--- src/rtl/pipeline_ctrl.sv ---
// Hazard and memory-wait controller for a 5-stage pipeline: stage enables and flushes.
// Optional stall counter output is enabled by defining PIPELINE_CTRL_STALL_COUNT_EN.
//
// state   | meaning
// RUN     | normal issue; hazards resolved combinationally each cycle
// MEMWAIT | data-RAM access in flight; wait_cnt==1 is the release cycle
module pipeline_ctrl #(
    parameter int unsigned MEM_WAIT = 1
) (
    input  logic       CLK,
    input  logic       RST,
    input  logic [2:0] idRx,
    input  logic [2:0] idRy,
    input  logic       idUseRx,
    input  logic       idUseRy,
    input  logic       exMemRead,
    input  logic       exRegWrite,
    input  logic [2:0] exDstReg,
    input  logic       exBranchTaken,
    input  logic       exJump,
    input  logic       memAccess,
    output logic       pcWrite,
    output logic       ifIdWrite,
    output logic       idExWrite,
    output logic       exMemWrite,
    output logic       ifIdFlush,
    output logic       idExFlush
`ifdef PIPELINE_CTRL_STALL_COUNT_EN
    ,
    output logic [15:0] stallCount
`endif
);

    typedef enum logic {
        RUN     = 1'b0,
        MEMWAIT = 1'b1
    } state_t;

    localparam logic [1:0] WAIT_LOAD = 2'(MEM_WAIT);

    state_t     state;
    logic [1:0] wait_cnt;
    logic       load_use;
    logic       redirect;
    logic       freeze;
    logic       complete;

    always_comb begin
        load_use = exMemRead & exRegWrite &
                   ((idUseRx & (idRx == exDstReg)) | (idUseRy & (idRy == exDstReg)));
        redirect = exBranchTaken | exJump;
        freeze   = 1'b0;
        complete = 1'b0;

        // A zero-wait access completes in the cycle it is presented.
        if (state == RUN) begin
            if (memAccess) begin
                if (MEM_WAIT == 0) complete = 1'b1;
                else               freeze   = 1'b1;
            end
        end else begin
            if (wait_cnt > 2'd1) freeze   = 1'b1;
            else                 complete = 1'b1;
        end

        pcWrite    = 1'b1;
        ifIdWrite  = 1'b1;
        idExWrite  = 1'b1;
        exMemWrite = 1'b1;
        ifIdFlush  = 1'b0;
        idExFlush  = 1'b0;

        if (RST) begin
            pcWrite    = 1'b0;
            ifIdWrite  = 1'b0;
            idExWrite  = 1'b0;
            exMemWrite = 1'b0;
            ifIdFlush  = 1'b1;
            idExFlush  = 1'b1;
        end else if (freeze) begin
            pcWrite    = 1'b0;
            ifIdWrite  = 1'b0;
            idExWrite  = 1'b0;
            exMemWrite = 1'b0;
        end else if (redirect) begin
            ifIdFlush = 1'b1;
            idExFlush = 1'b1;
        end else begin
            if (complete) begin
                pcWrite   = 1'b0;
                ifIdFlush = 1'b1;
            end
            // Load-use holds the IF/ID instruction, so it must not also be flushed.
            if (load_use) begin
                pcWrite   = 1'b0;
                ifIdWrite = 1'b0;
                ifIdFlush = 1'b0;
                idExFlush = 1'b1;
            end
        end
    end

    always_ff @(posedge CLK) begin
        if (RST) begin
            state    <= RUN;
            wait_cnt <= 2'd0;
        end else begin
            case (state)
                RUN: begin
                    if (memAccess && (MEM_WAIT != 0)) begin
                        state    <= MEMWAIT;
                        wait_cnt <= WAIT_LOAD;
                    end
                end
                MEMWAIT: begin
                    if (wait_cnt > 2'd1) begin
                        wait_cnt <= wait_cnt - 2'd1;
                    end else begin
                        state    <= RUN;
                        wait_cnt <= 2'd0;
                    end
                end
                default: begin
                    state    <= RUN;
                    wait_cnt <= 2'd0;
                end
            endcase
        end
    end

`ifdef PIPELINE_CTRL_STALL_COUNT_EN
    logic [15:0] stall_cnt;

    always_ff @(posedge CLK) begin
        if (RST) begin
            stall_cnt <= 16'd0;
        end else if (!pcWrite && (stall_cnt != 16'hFFFF)) begin
            stall_cnt <= stall_cnt + 16'd1;
        end
    end

    assign stallCount = stall_cnt;
`endif

endmodule

--- config.mk ---
export PLATFORM = asap7
export DESIGN_NAME = pipeline_ctrl
export DESIGN_NICKNAME = d
export VERILOG_FILES = /design/src/rtl/pipeline_ctrl.sv
export SDC_FILE = /design/constraint.sdc
export NUM_CORES = 1
export LEC_CHECK = 0
export BUFFER_PORTS_ARGS = -buffer_cell BUFx2_ASAP7_75t_R
export CAP_MARGIN = 20
export CORE_AREA = 1.2 1.2 5.3 5.5
export CORNER = BC
export DETAILED_ROUTE_END_ITERATION = 10
export DIE_AREA = 0 0 6.5 6.7
export HOLD_SLACK_MARGIN = 6.0
export SLEW_MARGIN = 30
export SYNTH_ARGS = -nofsm -noshare
export SYNTH_HDL_FRONTEND = slang
export SYNTH_SLANG_ARGS = --single-unit
--- constraint.sdc ---
# times in ps, capacitances in fF
create_clock -name CLK -period 190 [get_ports CLK]
set_clock_uncertainty 15 [all_clocks]
set_input_delay 38 -clock CLK [delete_from_list [all_inputs] [get_ports CLK]]
set_output_delay 38 -clock CLK [all_outputs]
set_load 0.5 [all_outputs]
Word level (Yosys, flattened, before mapping). Index checks and enable logic that the tools add are counted.

Add/sub/neg operators: 1. Order comparisons: 1. Equal/unequal tests: 3. Multiplexer cells: 29. Bitwise gates (word level): 7.

Operators with widths (number): two-way mux 1 bit (25); equality test 3 bit (2); AND 1 bit (4); two-way mux 2 bit (2); case mux 2 bit (2 select lines) (1); > comparator 2 x 1 -> 1 bit, second input constant (1); != test 2 bit, second input constant (1); bitwise OR 1 bit (2); case mux 1 bit (2 select lines) (1); subtractor 2 x 1 -> 2 bit, second input constant (1); inverter 1 bit (1).

Register bits: 3. Output and inout bits: 6.

Logic depth before layout (Yosys ltp).
Word-level depth: 8. Mapped depth: 4. Depth with buffers taken out: 4.

Least setup slack after synthesis. Ideal clock, no wire load.

Path type: input-to-output. Start point: in idRx[1]. End point: out ifIdFlush. Arrival time: 126.2 ps. Required time: 137.0 ps. Slack: 10.8 ps. Cell stages on the path: 4. Path buffers: 0. Cell sequence: XOR2x2 OR4x1 AO21x1 AO221x1.

Cells in the longest elaborated chain, start to end: 8.

Ends and longest elaborated chain: from (decl) (RTL line 12) `input logic [2:0] idRx,`; equality test 3 bit (RTL line 50) `((idUseRx & (idRx == exDstReg)) | (idUseRy & (idRy == exDstReg)));`; AND 1 bit (RTL line 50); bitwise OR 1 bit (RTL line 50); AND 1 bit (RTL line 49) `load_use = exMemRead & exRegWrite &`; two-way mux 1 bit (RTL line 94) `if (load_use) begin`; two-way mux 1 bit (RTL line 85) `end else if (redirect) begin`; two-way mux 1 bit (RTL line 80) `end else if (freeze) begin`; two-way mux 1 bit (RTL line 73) `if (RST) begin`; to (decl) (RTL line 26) `output logic ifIdFlush,`.

Every way passes these cells.

Worst setup path in the final report.
Start point: reg state. End point: out idExFlush.

Cells in the longest elaborated chain, start to end: 3.

Ends and longest elaborated chain: from (decl) (RTL line 41) `state_t state;`; from (signal assigned) (RTL line 105) `state <= RUN;`; from (signal assigned) (RTL line 111) `state <= MEMWAIT;`; from (signal assigned) (RTL line 119) `state <= RUN;`; two-way mux 1 bit (RTL line 56) `if (state == RUN) begin`; two-way mux 1 bit (RTL line 80); two-way mux 1 bit (RTL line 73); to (decl) (RTL line 27) `output logic idExFlush`.

Every way passes these cells.

==> reports/qor.yml <==
syn_nets: 59
run_status: "complete, but fails checks"
synthDominantCellAreaShare_pct: 21.4
floorplan.initialDensity_pct: 27.5
fmaxAchievable_mhz: 4890
grt_start_max_net_pins: 5
antenna_cells: 0
post-route-min-period_ps: 204
worst-path-max-fanout: 4
post-synth-top-count-cell: "INVx1"
critical_path.max_stage_delay_ps: 44
ir_drop_v: 0.00219
port_buffers: 23
cap_violations: 0
violations: "setup timing"
timing.critical_path.arrival_ps: 151
drt_pre_antenna_iters: 2
mappedNetlistArea_sq_um: 4.51
static-leakage-power_nw: 5.84
worst_setup_path_start_kind: "flop"
die_w_microns: 6.50
syn_inst: 41
hpwl_microns: 96.1
pwr_density_cell_mw_per_mm2: 13000
timing_worst_setup_path_type: "reg2out"
h-tree-depth: 1
syn_avg_cell_area_sq_um: 0.110
ys_top_cells_by_area: "XOR2x2 21%, DFFHQNx1 19%, NAND2x1 7.8%"
final-hold-violation-count: 0
antenna_violating_nets_remaining: 0
worstPathCellList: "OR2x2 > AND2x4 > AND3x1 > AO221x1 > BUFx3"
finalSetupTns_ps: -43.6
route.vias.total: 471
post_route_cells_drive_above_1_share_pct: 62.5
synth_sequential_area_ratio_pct: 19.4
critical-path-slowest-cell: "DFFHQNx1"
timing.slew.headroom_pct: 90.9
grt_first_pass_wirelength_microns: 184
synth_cell_types: 15
path_buf_inv: 1
yosys.area.top_type: "XOR2x2"
num_rows: 15
die_y_microns: 6.70
ctsRootBufferMaster: "BUFx2"
final_cycle_utilization_of_the_critical_path_pct: 108
die-area_sq_um: 43.6
grtUsageTotal_pct: 3.38
rsz0062_at_grt: "yes"
worst_ep_required_time_ps: 137
core-area_sq_um: 16.4
boundaryPins: 24
syn2layout_area_growth_pct: 86.7
place.gp.congestion: 0.484
multi_input_area_sq_um: 3.31
postSynth.topFlopCell: "DFFHQNx1"
tritoncts: "done"
synth-async-reset-ratio_pct: 0
timing.critical_path.max_delay_family: "simple AND/OR/NAND/NOR gates"
post_drt_wl_per_cell_microns: 1.09
clock_latency_ps: 25
grt_remaining_overflow: 0
drt-total-wl_microns: 111
cts_max_path_buffers: 2
seq_area_sq_um: 0.875
synth_common_cells: "7 x INVx1, 6 x XOR2x2, 4 x NAND2x1"
critPathCaptureType: "output pin"
layout_nets: 91
setup-violations-final: 4
cts_sinks: 3
worst_hold_path_type: "in2reg"
grt_pass1_vias: 484
post-route-drc-count: 0
fill_cell_count: 98
final_critical_path_setup_slack_ps: -14.3
postSynthRegisterBits: 3
clkSlewWorstSetupHoldPaths_ps: 7
timing.final.max_slew_violations: 0
post-layout-total-power_w: 0.000110
drt_iter0_markers: 8
tightest_slew_ps: 29.0
synth_warnings: 1
cts_inserted_buffers: 3
via_per_inst: 4.62
## state kept, by name, summed over array words and instances, names as in the netlist
name / count
state: 1
wait_cnt: 2
## logic make-up after synthesis
| kind of cell | Yosys count | share of synthesized area [%] |
|---|---|---|
| buffers and inverters | 8 | 8.41 |
| flip-flops | 3 | 19.4 |
| XOR/XNOR | 6 | 21.4 |
| AND/OR/NAND/NOR | 19 | 37.9 |
| AO/OA/AOI/OAI | 5 | 12.9 |
## what timing repair did
item | 4_1_cts | 5_1_grt
pin swaps | 12 | 4
endpoints found under the setup margin | 4 | 4
resized for setup | 21 | 2
hold buffers | 0 | 0
setup buffers | 2 | 1
## final cells by class
cell class | count | share of cell area, %
multi-input cells | 30 | 39.3
repair buffers | 28 | 32.6
flip-flops and latches | 3 | 10.4
well taps | 30 | 10.4
inverters | 7 | 3.81
clock buffers | 4 | 3.47
## cell usage in the layout, fill, tap and decap left out
master    instances
BUFx4f            2
AND3x1            3
BUFx6f            1
BUFx12f           2
AO221x1           2
AND2x4            1
AO21x1            2
NOR2x1            2
OR3x1             2
OR4x1             2
INVx1             6
DFFHQNx1          3
INVx2             1
AND4x1            1
AND2x2            2
BUFx2            16
OR2x2             2
NAND2x1           4
BUFx3            11
OA211x2           1
XOR2x2            6
## final timing paths
path | from | to | slack, ps | depth (start not counted)
hold / removal | RST | state | 10 | 2
setup / recovery | state | idExFlush | -14 | 5
hold reg to reg | wait_cnt[0] | wait_cnt[1] | 33 | 2
setup reg to reg | state | wait_cnt[1] | 60 | 4
## where the power goes
group / internal (W) / switching [W]
combinational: 0.0000305 / 0.0000132
sequential: 0.0000252 / 0.00000127
clock: 0.0000274 / 0.0000119
## metrics by stage
step / hold slack, ps / util, % / area, sq um / setup WS (ps) / std cells
3_3_place_gp: 33.7 / 43.6 / 7.16 / -19.2 / 95
6_report: 10.4 / 51.3 / 8.41 / -14.3 / 102
2_1_floorplan: 19.4 / - / 4.51 / 10.8 / 41
3_5_place_dp: 32.9 / 43.6 / 7.16 / -19.7 / 95
5_1_grt: 10.2 / 51.3 / 8.41 / -20.4 / 102
4_1_cts: 9.93 / 50.0 / 8.19 / -14.2 / 101
## layer usage
layer  share of wire (%)  wire length [microns]  up-vias  track usage [%]
M6                     0                      0        0                0
M4                    11                     12        8             1.07
M7                     0                      0        -                0
M3                    41                     45       37             5.41
M1                     -                      -      197                -
M5                   8.1                      9        0             3.50
M2                    39                     43      229             6.99
No activity file was read; power rests on OpenSTA's default activity.
